### src/rtl/hub_port_pkg.sv
// rtl/hub_port_pkg.sv - shared encodings, command record and address helpers for hub_port
package hub_port_pkg;

  // Transfer size encodings as seen on bus_s and cmd_size
  localparam logic [1:0] SIZE_BYTE = 2'b00;
  localparam logic [1:0] SIZE_WORD = 2'b01;
  localparam logic [1:0] SIZE_LONG = 2'b10;
  localparam logic [1:0] SIZE_ILL  = 2'b11;

  // Transfer sequencer states
  localparam logic [1:0] ST_IDLE = 2'd0;
  localparam logic [1:0] ST_LOAD = 2'd1;
  localparam logic [1:0] ST_WAIT = 2'd2;
  localparam logic [1:0] ST_DONE = 2'd3;

  // One queued command: write flag, size, start address, beats minus one, fill data
  typedef struct packed {
    logic        wr;
    logic [1:0]  size;
    logic [15:0] addr;
    logic [3:0]  len;
    logic [31:0] data;
  } cmd_t;

  localparam int CMD_W = $bits(cmd_t);

  // The reserved size code behaves exactly like a long transfer
  function automatic logic [1:0] legal_size(input logic [1:0] size);
    return (size == SIZE_ILL) ? SIZE_LONG : size;
  endfunction

  // Byte distance between consecutive beats of a burst
  function automatic logic [15:0] addr_step(input logic [1:0] size);
    case (size)
      SIZE_BYTE: return 16'd1;
      SIZE_WORD: return 16'd2;
      default:   return 16'd4;
    endcase
  endfunction

  // Force the start address onto the natural boundary of the transfer size
  function automatic logic [15:0] align_addr(input logic [15:0] addr, input logic [1:0] size);
    case (size)
      SIZE_BYTE: return addr;
      SIZE_WORD: return {addr[15:1], 1'b0};
      default:   return {addr[15:2], 2'b00};
    endcase
  endfunction

endpackage

### src/rtl/hub_port_fifo.sv
// rtl/hub_port_fifo.sv - synchronous command FIFO with occupancy count
module hub_port_fifo #(
  parameter int WIDTH = 55,
  parameter int DEPTH = 4
) (
  input  logic                       clk,
  input  logic                       rst,
  input  logic                       push,
  input  logic [WIDTH-1:0]           push_data,
  input  logic                       pop,
  output logic [WIDTH-1:0]           pop_data,
  output logic [$clog2(DEPTH+1)-1:0] count,
  output logic                       full,
  output logic                       empty
);

  localparam int AW = $clog2(DEPTH);
  localparam int CW = $clog2(DEPTH + 1);

  logic [WIDTH-1:0] mem [DEPTH];
  logic [AW-1:0]    wr_ptr;
  logic [AW-1:0]    rd_ptr;
  logic             do_push;
  logic             do_pop;

  // Full blocks a push even when the same cycle pops, so ready depends on count only
  assign full     = (count == CW'(DEPTH));
  assign empty    = (count == '0);
  assign do_push  = push && !full;
  assign do_pop   = pop && !empty;
  assign pop_data = mem[rd_ptr];

  // Pointer and occupancy bookkeeping; reset flushes all entries
  always_ff @(posedge clk or posedge rst) begin
    if (rst) begin
      wr_ptr <= '0;
      rd_ptr <= '0;
      count  <= '0;
    end else begin
      if (do_push) wr_ptr <= wr_ptr + AW'(1);
      if (do_pop)  rd_ptr <= rd_ptr + AW'(1);
      if (do_push && !do_pop)      count <= count + CW'(1);
      else if (do_pop && !do_push) count <= count - CW'(1);
    end
  end

  // Entry storage needs no reset: the count gates every read
  always_ff @(posedge clk) begin
    if (do_push) mem[wr_ptr] <= push_data;
  end

endmodule

### src/rtl/hub_port.sv
// rtl/hub_port.sv - hub-bus initiator turning queued command bursts into single hub transfers
module hub_port
  import hub_port_pkg::*;
#(
  parameter int SLOT       = 7,
  parameter int FIFO_DEPTH = 4
) (
  input  logic        clk_cog,
  input  logic        inp_res,
  input  logic        ena_bus,
  input  logic [7:0]  bus_sel,
  input  logic [7:0]  bus_ack,
  input  logic [31:0] bus_q,
  output logic        bus_r,
  output logic        bus_e,
  output logic        bus_w,
  output logic [1:0]  bus_s,
  output logic [15:0] bus_a,
  output logic [31:0] bus_d,
  input  logic        cmd_valid,
  output logic        cmd_ready,
  input  logic        cmd_wr,
  input  logic [1:0]  cmd_size,
  input  logic [15:0] cmd_addr,
  input  logic [3:0]  cmd_len,
  input  logic [31:0] cmd_data,
  output logic        rsp_valid,
  output logic [31:0] rsp_data,
  output logic        rsp_last,
  output logic        busy
);

  localparam int CW = $clog2(FIFO_DEPTH + 1);

  cmd_t          push_cmd;
  cmd_t          head;
  logic [CW-1:0] fifo_count;
  logic          fifo_full;
  logic          fifo_empty;
  logic          fifo_push;
  logic          fifo_pop;

  logic [1:0]    state;
  logic          wr_q;
  logic [1:0]    size_q;
  logic [15:0]   addr_q;
  logic [3:0]    rem_q;
  logic [31:0]   data_q;
  logic          selected;
  logic          unused_bits;

  assign push_cmd  = '{wr: cmd_wr, size: cmd_size, addr: cmd_addr, len: cmd_len, data: cmd_data};
  assign cmd_ready = !fifo_full;
  assign fifo_push = cmd_valid && !fifo_full;
  assign fifo_pop  = (state == ST_IDLE) && !fifo_empty;

  hub_port_fifo #(
    .WIDTH (CMD_W),
    .DEPTH (FIFO_DEPTH)
  ) u_fifo (
    .clk       (clk_cog),
    .rst       (inp_res),
    .push      (fifo_push),
    .push_data (push_cmd),
    .pop       (fifo_pop),
    .pop_data  (head),
    .count     (fifo_count),
    .full      (fifo_full),
    .empty     (fifo_empty)
  );

  // Transfer sequencer: fetch a command, align it, then one hub transfer per beat
  always_ff @(posedge clk_cog or posedge inp_res) begin
    if (inp_res) begin
      state    <= ST_IDLE;
      wr_q     <= 1'b0;
      size_q   <= SIZE_BYTE;
      addr_q   <= '0;
      rem_q    <= '0;
      data_q   <= '0;
      rsp_data <= '0;
    end else begin
      case (state)
        ST_IDLE: begin
          if (!fifo_empty) begin
            wr_q   <= head.wr;
            size_q <= legal_size(head.size);
            addr_q <= head.addr;
            rem_q  <= head.len;
            data_q <= head.data;
            state  <= ST_LOAD;
          end
        end
        ST_LOAD: begin
          addr_q <= align_addr(addr_q, size_q);
          state  <= ST_WAIT;
        end
        ST_WAIT: begin
          if (bus_ack[SLOT]) begin
            rsp_data <= wr_q ? 32'd0 : bus_q;
            state    <= ST_DONE;
          end
        end
        ST_DONE: begin
          if (rem_q == 4'd0) begin
            state <= ST_IDLE;
          end else begin
            addr_q <= addr_q + addr_step(size_q);
            rem_q  <= rem_q - 4'd1;
            state  <= ST_WAIT;
          end
        end
      endcase
    end
  end

  // Drive the shared slot lines only in our own slot; the hub ORs every slot together
  always_comb begin
    selected = (state == ST_WAIT) && bus_sel[SLOT];
    bus_r    = selected;
    bus_e    = 1'b0;
    bus_w    = wr_q & selected;
    bus_s    = size_q & {2{selected}};
    bus_a    = addr_q & {16{selected}};
    bus_d    = data_q & {32{selected}};
  end

  assign rsp_valid = (state == ST_DONE);
  assign rsp_last  = rsp_valid && (rem_q == 4'd0);
  assign busy      = (fifo_count != '0) || (state != ST_IDLE);

  // Phase and foreign-slot bits are carried for the hub but not needed here
  assign unused_bits = ^{ena_bus, bus_sel, bus_ack};

endmodule
### config.mk
export PLATFORM = asap7
export DESIGN_NAME = hub_port
export DESIGN_NICKNAME = d
export VERILOG_FILES = /design/src/rtl/hub_port_pkg.sv /design/src/rtl/hub_port_fifo.sv /design/src/rtl/hub_port.sv
export SDC_FILE = /design/constraint.sdc
export NUM_CORES = 1
export LEC_CHECK = 0
export CAP_MARGIN = 20
export CORE_UTILIZATION = 56
export CORNER = WC
export DETAILED_ROUTE_END_ITERATION = 6
export DONT_BUFFER_PORTS = 1
export HOLD_SLACK_MARGIN = 12.0
export PLACE_DENSITY = 0.77
export SYNTH_ARGS = -nofsm -noshare
export SYNTH_HDL_FRONTEND = slang
export SYNTH_SLANG_ARGS = --single-unit
### constraint.sdc
# times in ps, capacitances in fF
create_clock -name clk_cog -period 505 [get_ports clk_cog]
set_input_delay 101 -clock clk_cog [delete_from_list [all_inputs] [get_ports clk_cog]]
set_output_delay 101 -clock clk_cog [all_outputs]
set_load 2 [all_outputs]
Yosys cells after proc, flatten, opt, wreduce, memory -nomap -nowiden
Memory sizes are Yosys's and may differ from the RTL's.
Cells that the tools add are included.
- $add $sub $neg: 6
- equality and inequality tests: 11
- mux-type cells: 20
- bitwise gates (word level): 6
- reductions and logical operators: 29
- operators with widths (cell ; number):
    $mux 16 ; 4
    $pmux 16 s3 ; 1
    $and 32x32->32 ; 1
    $mux 32 ; 1
    $add 16x16->16 ; 1
    $and 16x16->16 ; 1
    $ne 2x2->1 const B ; 5
    $logic_and 1x1->1 ; 8
    $mux 2 ; 4
    $mux 4 ; 2
    $pmux 2 s4 ; 1
    $pmux 4 s2 ; 1
    $reduce_and 4->1 ; 2
    $eq 2x2->1 const B ; 3
    $mux 3 ; 2
    $pmux 3 s2 ; 1
    $reduce_and 2->1 ; 3
    $reduce_bool 2->1 ; 3
    $reduce_bool 3->1 ; 2
    $reduce_and 5->1 ; 1
    $add 2x1->2 const B ; 2
    $eq 2x1->1 const B ; 2
    $logic_not 1->1 ; 4
    $logic_not 2->1 ; 2
    other kinds (13) ; 15
- bits in registers: 96
- memory bits (writable): 220
- input bits: 107
- output and inout bits: 89
- logic and storage cells: 85
- memories kept: 1
- memories (memory ; words ; bits a word ; rd ports ; clocked after Yosys merged registers in ; write ports ; RTL line ; source):
    u_fifo.mem ; 4 ; 55 ; 1 ; 0 ; 1 ; hub_port_fifo.sv:20 ; logic [WIDTH-1:0] mem [DEPTH];

Longest topological paths before layout
Gate-level depths: netlist of the first run.
- word-level depth: 8
- mapped depth: 8
- depth with buffers taken out: 6

Cells and area by module
Synthesis of the first run repeated with hierarchy kept, for this count alone.
- cells, all modules: 1689
- area total of the unflattened synthesis: 223.132 um2
- modules (own cells, without submodules) (module ; times used ; cells an instance ; area each (um2) ; sequential area each (um2)):
    hub_port_fifo ; 1 ; 1201 ; 154.490 ; 66.806
    hub_port ; 1 ; 488 ; 68.643 ; 33.738

Worst setup path before layout of the first run
No wires, ideal clock.
- path type: reg-to-output
- from: register state[1]
- to: output port bus_d[10]
- data arrival time: 369.4 ps
- data required time: 404.0 ps
- path slack: 34.6 ps
- cell stages (with the launch flop): 6
- buffers on the path: 1
- cells stage by stage: DFFASRHQNx1 -> INVx1 -> AND2x2 -> NAND2x1 -> BUFx2 -> NOR2x1
- word-level cells in the longest chain between the ends: 3
- ends and longest elaborated chain (item ; RTL line ; source):
    start: declaration ; hub_port.sv:43 ; logic [1:0] state;
    start signal: assignment ; hub_port.sv:75 ; state <= ST_IDLE;
    start signal: assignment ; hub_port.sv:91 ; state <= ST_LOAD;
    start signal: assignment ; hub_port.sv:96 ; state <= ST_WAIT;
    $eq 2x2->1 ; hub_port.sv:119 ; selected = (state == ST_WAIT) && bus_sel[SLOT];
    $logic_and 1x1->1 ; hub_port.sv:119 ;
    $and 32x32->32 ; hub_port.sv:125 ; bus_d = data_q & {32{selected}};
    end: declaration ; hub_port.sv:19 ; output logic [31:0] bus_d,
Every way passes these cells.

Worst setup path after layout of the first run
- from: register state[1]
- to: output port bus_d[26]
The elaborated chain is that of the path after synthesis.

==> key figures, run 1 <==
Global route
  • Wire length of the first global-routing pass: 7100 µm
  • Largest net degree at the start of global routing: 67
  • GR Util All Layers: between 10% and 20%
  • Vias in the first global route: approximately 14k
  • Remaining global-route overflow: 0

Place
  • HPWL Detailed: between 2000 and 3000 µm
  • Cells after DPL: between 1.5k and 2k
  • IO Port Bufs: 0
  • Dpl ws: between 40 and 50 ps
  • Placed cell area: about 220 µm²
  • Placer congestion estimate: approximately 0.56

Timing
  • Hold Vio Cnt, Final: 0
  • Slew margin rel.: a little over two fifths
  • Max Slew Vio Count: 0
  • FMAX: 1.90 GHz
  • Final setup TNS: -567 ps
  • Crit share post-route: 104%
  • Setup ws final: -22.1 ps
  • Final setup viols: 40
  • RSZ-0062 raised after global routing: true
  • Layout Skew: about 11 ps
  • Worst slew pin tran: between 150 and 200 ps
  • Tmin final: around 530 ps

Finish
  • Commonest non-fill, non-tap cell in the layout: AO21x1
  • Reg area: 101 µm²
  • Ant diodes: 0
  • Fillers: roughly 1.8k
  • Leading cell types in the layout, fill and taps excluded: 320 x AO21x1, 285 x BUFx2, 252 x NOR2x1
  • Layout area overhead: 17.3%
  • Post-route design area: about 250 µm²
  • Area taken by multi-input logic gates: around 98 µm²
  • Fin cells: a little over 2k
  • Share of cells above drive strength 1: between 30% and 40%
  • Nets: between 2k and 2.5k

Routing
  • M2 WL: roughly 1700 µm
  • Pre-antenna DRT Iters: 5
  • Drt first-iter violations: 433
  • DR vias: about 15k
  • Routed wire per std cell: approximately 2.2 µm
  • Routed WL: approximately 4500 µm
  • M3 WL: 2130 µm
  • Routed vias/inst: 7.31
  • # DRC: 0
  • M4 wire len: between 500 and 600 µm
  • Top Layer Used: M5
  • Final ANT Viol Nets: 0

Clock network
  • CTS Root Cell: BUFx4
  • CTS clk-pin slew, worst paths: about 23 ps
  • Clock Latency Late Sink: between 100 and 150 ps
  • H-tree Lvls: 2
  • Number of buffers created by CTS: 39
  • # clock sinks: 316
  • CTS tree: built
  • Max Root-Sink Buffers: 3

Synthesis
  • Register area share after synthesis: ~48%
  • #FFs+latches synth: ~320
  • Mapped Cells: 1569
  • Share of flip-flops with an asynchronous set or reset: between 30% and 40%
  • Cell variety after synth: 32
  • Syn avg cell area: 0.134 µm²
  • Most used DFF post-synth: DFFHQNx1
  • Cell Area, Synth: 210 µm²
  • Synth Warn #: 1

Run status
  • Failing checks: setup timing
  • Status: complete, but fails checks

Critical path
  • Slowest cell on crit path: DFFASRHQNx1
  • Critical Path AT: about 430 ps
  • Worst reg2reg setup slack: between 10 and 15 ps
  • Critical Path RT: 404 ps
  • Crit path cell chain: INVx1 -> AND2x4 -> NAND2x2 -> BUFx6f -> BUFx12f -> NOR2x2
  • Critical Path Fanout Max: 8
  • Crit Path Class: reg2out
  • Worst stage delay on the critical path: approximately 94 ps
  • Critical Path Start Type: flop
  • CP endpoint kind: output pin

Power and ir drop
  • Leakage: 2640 nW
  • Switching share of power: between 30 and 40%
  • P_int: approximately 2.1 mW
  • Max VDD drop: roughly 3.6 mV
  • Power, Total: 3.29 mW
  • Logic gate share of total power: 46.6%
  • Clock power frac: between 10% and 20%
  • Share of power burned in registers: 40.1%
  • Cell Pwr Density: between 10000 and 15000 nW/µm²
  • Psw: approximately 1.1 mW

Min path
  • HP Class: in2reg

Floorplanning
  • Starting Density: approximately 57%
  • Die width: ~21 µm
  • Core area: 371 µm²
  • Die Span Y: roughly 21 µm
  • Die area: 457 µm²
  • Io pins: about 200
  • # rows: just over 70

Job
  • Maxcap violations: 0
-- cells in the mapped netlist (2+ instances only) --
master	n	area share, %
OR2x2	30	1.2
AND2x2	64	2.7
AND4x1	2	0.097
INVx1	112	2.3
DFFHQNx1	220	30
AOI22x1	2	0.14
BUFx4f	2	0.11
AO21x1	320	13
OR4x1	3	0.15
OA211x2	70	3.9
AO22x1	7	0.44
XNOR2x2	7	0.53
AO221x1	20	1.4
OR3x1	16	0.67
DFFASRHQNx1	96	17
AOI21x1	38	2.1
OA21x2	13	0.63
BUFx2	94	3.3
AOI211x1	2	0.17
NOR2x1	284	12
OAI21x1	11	0.61
AND3x1	55	2.3
NAND2x1	58	2.4
BUFx3	27	1.1
AO32x1	9	0.50
-- stage by stage --
step	hold WS, ps	util, %
3_5_place_dp	87.9	58.2
5_1_grt	14.9	66.6
3_3_place_gp	87.3	58.2
6_report	24.6	66.6
2_1_floorplan	84.2	-
4_1_cts	18.5	66.3
-- registers in the layout (all words and copies together) (netlist names) --
register	cells
state	2
data_q	32
u_fifo.wr_ptr	2
rsp_data	32
rem_q	4
u_fifo.rd_ptr	2
size_q	2
u_fifo.mem	220
u_fifo.count	3
wr_q	1
addr_q	16
-- critical path: cells and delay by family (launching register included) --
family	cells	cell delay, ps
simple gates	3	78
buf+inv	3	103
flops	1	94
-- cell families (layout without fill, tap and decap cells) --
kind of cell              count (synthesis)  after routing  share of synthesized area [%]
DFF                                     316            316                           47.8
other                                     2             97                         0.0416
xor gates and xnor gates                  7              7                          0.533
buffers and inverters                   235            493                           6.82
and+or+nand+nor                         514            514                           21.4
AOI/OAI and AO/OA                       495            495                           23.4
-- metal layers --
layer	vias to the layer above	track usage, %
M7	-	0
M3	1016	23.6
M1	5777	-
M2	8172	28.4
M6	0	0
M4	127	3.57
M5	0	2.25
-- layout make-up --
| type | instances | share of cell area, % |
|---|---|---|
| sequential | 316 | 40.7 |
| multi-input combinational | 1016 | 39.7 |
| timing repair buffer | 314 | 10.6 |
| clock buffer | 63 | 3.45 |
| inverter | 112 | 2.07 |
| tie | 97 | 1.72 |
| tap | 142 | 1.68 |
| clock inverter | 4 | 0.0945 |
-- path summary, 6_finish.rpt --
check | start | to | depth (start not counted)
max in group asynchronous | inp_res | rsp_data[2] | 4
worst max-delay path | state[1] | bus_d[26] | 6
worst max register to register | state[1] | data_q[28] | 8
min in group asynchronous | inp_res | addr_q[3] | 4
worst min-delay path | bus_ack[7] | state[0] | 3
worst min register to register | addr_q[7] | addr_q[7] | 1
-- timing repair --
item	4_1_cts	5_1_grt
pin swaps	2	1
gates cloned	4	1
endpoints found under the setup margin	55	63
setup buffers	9	4
endpoints found under the hold margin	294	0
hold buffers	234	0
-- power groups by stage --
stage | combinational (mW) | sequential, mW | clock [mW]
2_1_floorplan | 1.24 | 1.30 | 0
3_3_place_gp | 1.34 | 1.32 | 0
3_5_place_dp | 1.35 | 1.33 | 0
4_1_cts | 1.50 | 1.32 | 0.438
5_1_grt | 1.61 | 1.34 | 0.458
6_report | 1.53 | 1.32 | 0.435
Note: power is estimated with default switching activity, not from simulation.
==> run 2, diff against run 1 <==
RECOVER_POWER = 100   (was not set)
==> run 2 against run 1 <==
  * The flow still finishes with violations (setup timing)
  * Final cell count is the same
  * Combinational power is essentially flat
  * Worst hold slack is essentially flat
  * Wire length is the same
  * Cell area shrank 0.19%
  * Flip-flop and latch count is the same
==> key figures, run 2 (synthesis results as in run 1) <==
Run status
  • Status: complete, but fails checks
  • Failing checks: setup timing

Timing
  • Worst slew pin tran: 275 ps
  • Slew margin rel.: about 14%
  • Setup ws final: -21.7 ps
  • Final setup TNS: -692 ps
  • RSZ-0062 raised after global routing: true
  • Max Slew Vio Count: 0
  • FMAX: 1.90 GHz
  • Layout Skew: 11.0 ps
  • Worst hold margin: around 25 ps
  • Final setup viols: 57
  • Tmin final: 527 ps
  • Crit share post-route: 104%
  • Hold Vio Cnt, Final: 0

Place
  • IO Port Bufs: 0
  • Cells after DPL: approximately 1.7k
  • Dpl ws: approximately 42 ps
  • Placed cell area: ~220 µm²
  • HPWL Detailed: around 2800 µm
  • Placer congestion estimate: approximately 0.56

Power and ir drop
  • Logic gate share of total power: a little under half
  • Leakage: 2620 nW
  • Share of power burned in registers: 40.2%
  • Cell Pwr Density: about 13000 nW/µm²
  • Psw: ~1.1 mW
  • Clock power frac: roughly an eighth
  • Max VDD drop: roughly 3.6 mV
  • P_int: around 2.1 mW
  • Switching share of power: about a third

Global route
  • Largest net degree at the start of global routing: 67
  • Remaining global-route overflow: 0
  • Grt peak-use layer: M2
  • Wire length of the first global-routing pass: 7100 µm
  • GR Util M3: 23.6%
  • M4 Usage GRT: around 3.6%
  • GR Util All Layers: a little under an eighth
  • M2 Resource Use GR: around 28%
  • Vias in the first global route: between 10k and 15k

Finish
  • Layout area overhead: 17.1%
  • Fin cells: between 2k and 2.5k
  • Largest regs: u_fifo.mem: 220 flops, data_q: 32 flops, rsp_data: 32 flops
  • Commonest non-fill, non-tap cell in the layout: AO21x1
  • Ant diodes: 0
  • Fillers: around 1.8k
  • Share of cells above drive strength 1: a little under a third
  • Reg area: around 100 µm²
  • Largest Register: u_fifo.mem
  • Max reg flops: between 200 and 250
  • Post-route design area: ~250 µm²
  • Leading cell types in the layout, fill and taps excluded: 320 x AO21x1, 294 x BUFx2, 252 x NOR2x1
  • Nets: 2003
  • Area taken by multi-input logic gates: 98.0 µm²

Critical path
  • CP endpoint kind: output pin
  • Critical Path Fanout Max: 8
  • Critical Path Start Type: flop
  • Crit Path Class: reg2out
  • Critical Path RT: between 400 and 500 ps
  • Critical Path AT: 426 ps

Clock network
  • H-tree Lvls: 2
  • CTS tree: built
  • # clock sinks: 316
  • Number of buffers created by CTS: 39
  • Max Root-Sink Buffers: 3
  • Clock Latency Late Sink: roughly 140 ps
  • CTS Root Cell: BUFx4
  • CTS clk-pin slew, worst paths: around 23 ps

Routing
  • Routed WL: between 4000 and 5000 µm
  • Final ANT Viol Nets: 0
  • # DRC: 0
  • Pre-antenna DRT Iters: 4
  • Routed vias/inst: ~7.3
  • Drt first-iter violations: about 420
  • Routed wire per std cell: 2.19 µm
  • DR vias: 15.1k

Floorplanning
  • # rows: 71
  • Die area: between 400 and 500 µm²
  • Io pins: approximately 200
  • Starting Density: 56.8%
  • Core area: around 370 µm²
  • Die width: 21.4 µm
  • Die Span Y: between 20 and 25 µm

Min path
  • HP Class: in2reg

Job
  • Maxcap violations: 0
-- run 2: final timing paths --
| kind | depth (start not counted) | slack [ps] | from | end |
|---|---|---|---|---|
| worst max register to register | 7 | -21 | u_fifo.count[0] | u_fifo.mem[1][19] |
| max in group asynchronous | 4 | 324 | inp_res | data_q[7] |
| min in group asynchronous | 4 | 91 | inp_res | rsp_data[27] |
| worst min-delay path | 3 | 25 | bus_ack[7] | state[0] |
| worst max-delay path | 6 | -22 | state[1] | bus_d[26] |
| worst min register to register | 1 | 91 | addr_q[7] | addr_q[7] |
-- run 2: power groups by stage --
stage	sequential, mW	clock, mW	combinational, mW
floorplan	1.30	0	1.24
global placement	1.32	0	1.34
detailed placement	1.33	0	1.35
CTS	1.32	0.438	1.50
global route	1.34	0.458	1.61
finish	1.32	0.436	1.53
-- run 2: stage by stage --
step                power [mW]  util [%]
global route              3.41      66.5
detailed placement        2.68      58.2
floorplan                 2.54         -
CTS                       3.26      66.3
global placement          2.66      58.2
finish                    3.29      66.5
-- run 2: layout make-up --
type / instances / share of cell area, %
repair buffers: 314 / 10.4
inverters: 112 / 2.05
flip-flops and latches: 316 / 40.8
clock buffers: 63 / 3.46
multi-input cells: 1016 / 39.8
well taps: 142 / 1.68
clock inverters: 4 / 0.0947
tie cells: 97 / 1.72
-- run 2: timing repair --
item | in CTS | in global routing
endpoints found under the setup margin | 55 | 63
cloned | 4 | 1
endpoints found under the hold margin | 294 | 0
setup buffers | 9 | 4
hold buffers | 234 | 0
pin swaps | 2 | 1
-- run 2: routing by layer --
layer / wire length [µm] / vias to the layer above
M4: 597 / 126
M5: 115 / 0
M3: 2130 / 1022
M1: - / 5777
M6: 0 / 0
M2: 1680 / 8131
M7: 0 / -
-- run 2: critical path: stages, from the launching register on --
cell	delay (ps)
DFFASRHQNx1	94
INVx1	30
AND2x4	36
NAND2x2	19
BUFx6f	34
BUFx12f	39
NOR2x2	24
==> run 3, diff against run 2 <==
CELL_PAD_IN_SITES_DETAIL_PLACEMENT = 0   (was not set)
CELL_PAD_IN_SITES_GLOBAL_PLACEMENT = 1   (was not set)
CORE_UTILIZATION = 46   (was 56)
PLACE_DENSITY = 0.78   (was 0.77)
==> run 3 against run 2 <==
  * The run ends with slew limit, setup timing unresolved
  * Sequential power about the same
  * First-iteration DRC count shrank 16%
  * Sequential share of layout area up 1.2 points
  * Via count is 5.4% lower
==> key figures, run 3 (synthesis results as in run 1) <==
Run status
  • Status: complete, but fails checks
  • Failing checks: slew limit, setup timing

Finish
  • Reg area: 101 µm²
  • Area taken by multi-input logic gates: 97.2 µm²
  • Layout area overhead: 13.7%
  • Ant diodes: 0
  • Commonest non-fill, non-tap cell in the layout: AO21x1
  • Max reg flops: 220
  • Nets: between 1.5k and 2k
  • Leading cell types in the layout, fill and taps excluded: 320 x AO21x1, 255 x NOR2x1, 228 x BUFx2
  • Largest regs: u_fifo.mem: 220 flops, data_q: 32 flops, rsp_data: 32 flops
  • Share of cells above drive strength 1: between 20% and 30%
  • Fillers: roughly 2.3k
  • Largest Register: u_fifo.mem

Timing
  • FMAX: approximately 1.9 GHz
  • Max Slew Vio Count: 47
  • Hold Vio Cnt, Final: 0
  • Setup ws final: -14.7 ps
  • Tmin final: between 500 and 600 ps
  • Final setup TNS: -270 ps
  • RSZ-0062 raised after global routing: true
  • Crit share post-route: 103%
  • Worst slew pin tran: about 340 ps
  • Final setup viols: 39
  • Worst hold margin: approximately 21 ps
  • Slew margin rel.: -6.86%
  • Layout Skew: between 10 and 15 ps

Critical path
  • Critical Path Fanout Max: 8
  • Critical Path RT: slightly above 400 ps
  • Crit Path Class: reg2out
  • Critical Path AT: between 400 and 500 ps
  • RR Startpoint: u_fifo.count[1]
  • R2r worst-path depth: 8
  • Critical Path Start Type: flop
  • Worst reg2reg setup slack: -6 ps
  • Reg2reg end: u_fifo.mem[2][49]
  • CP endpoint kind: output pin

Clock network
  • Clock Latency Late Sink: 129 ps
  • CTS tree: built
  • Max Root-Sink Buffers: 3
  • Number of buffers created by CTS: 19
  • CTS clk-pin slew, worst paths: ~24 ps
  • H-tree Lvls: 1
  • CTS Root Cell: BUFx8
  • # clock sinks: 316

Global route
  • Vias in the first global route: 12.9k
  • Largest net degree at the start of global routing: 74
  • Remaining global-route overflow: 0
  • Wire length of the first global-routing pass: approximately 7000 µm
  • GR Util All Layers: a little under a tenth

Place
  • IO Port Bufs: 0
  • HPWL Detailed: 2860 µm
  • Placer congestion estimate: between 0.5 and 0.6

Floorplanning
  • Starting Density: between 40% and 50%
  • Die width: 23.4 µm
  • Core area: 449 µm²
  • # rows: a little under 80
  • Io pins: 196
  • Die Span Y: 23.4 µm
  • Die area: around 550 µm²

Routing
  • Routed vias/inst: roughly 7
  • Routed wire per std cell: about 2.2 µm
  • Drt first-iter violations: roughly 350
  • Routed WL: roughly 4400 µm
  • # DRC: 0
  • Final ANT Viol Nets: 0
  • Pre-antenna DRT Iters: 4
  • DR vias: 14.3k

Power and ir drop
  • Psw: roughly 1.1 mW
  • Cell Pwr Density: approximately 13000 nW/µm²
  • Switching share of power: a little over a third
  • P_int: between 2 and 2.5 mW
  • Leakage: ~2500 nW
  • Max VDD drop: 5.47 mV
  • Share of power burned in registers: 41.2%
  • Clock power frac: between 10% and 20%
  • Logic gate share of total power: between 40% and 50%

Min path
  • Hold Crit Depth: 4
  • Hold Startpoint: cmd_valid
  • HP Class: in2reg
  • WHS Endpoint: u_fifo.count[2]

Job
  • Maxcap violations: 0
[run 3: critical path, cell delays in order, from the launching register on]
cell,delay (ps)
DFFASRHQNx1,94
INVx1,24
AND2x2,36
NAND2x1,16
BUFx10,40
BUFx12f,42
NOR2x2,22
[run 3: final cells by class]
| cell class | count | area share, % |
|---|---|---|
| Timing Repair Buffer | 255 | 8.54 |
| Multi-Input combinational cell | 1016 | 40.6 |
| Sequential cell | 316 | 42.0 |
| Inverter | 112 | 2.08 |
| Tap cell | 156 | 1.90 |
| Tie cell | 97 | 1.77 |
| Clock buffer | 27 | 2.86 |
| Clock inverter | 7 | 0.244 |
[run 3: layer usage]
| layer | vias to the layer above | wire length, µm | track usage (%) |
|---|---|---|---|
| M1 | 5606 | - | - |
| M2 | 7770 | 1880 | 24.4 |
| M3 | 779 | 1980 | 17.9 |
| M4 | 95 | 420 | 2.17 |
| M5 | 0 | 112 | 1.89 |
| M6 | 0 | 0 | 0 |
| M7 | - | 0 | 0 |
[run 3: stage by stage]
stage | setup WS [ps] | area [µm²] | std cells | utilization, % | total power, mW
finish | -14.7 | 239 | 1986 | 53.3 | 3.20
detailed placement | 32.4 | 216 | 1754 | 48.0 | 2.68
floorplan | 34.6 | 215 | 1664 | - | 2.54
CTS | -17.5 | 239 | 1972 | 53.2 | 3.21
global route | -35.0 | 239 | 1986 | 53.3 | 3.33
global placement | 35.1 | 216 | 1754 | 48.0 | 2.66
[run 3: what timing repair did]
item                       4_1_cts  5_1_grt
setup buffers                    5        1
hold endpoints to repair       273       33
pin swaps                        1        0
hold buffers                   177       13
setup endpoints to repair       51       56
cloned                           2        0
gates resized for setup         43       10
[run 3: worst max path at each step]
stage,endpoint,startpoint,cells past startpoint
after floorplan,bus_d[10],state[1],5
after global placement,u_fifo.mem[0][14],u_fifo.count[1],6
after detailed placement,u_fifo.mem[0][14],u_fifo.count[1],6
after CTS,bus_d[28],state[1],6
after global routing,bus_d[30],state[1],6
final,bus_d[28],state[1],6
[run 3: power by group through the flow]
| stage | logic (mW) | clock network [mW] | registers (mW) |
|---|---|---|---|
| after floorplan | 1.24 | 0 | 1.30 |
| after global placement | 1.34 | 0 | 1.32 |
| after detailed placement | 1.35 | 0 | 1.33 |
| after CTS | 1.46 | 0.435 | 1.32 |
| after global routing | 1.54 | 0.451 | 1.34 |
| final | 1.46 | 0.428 | 1.32 |
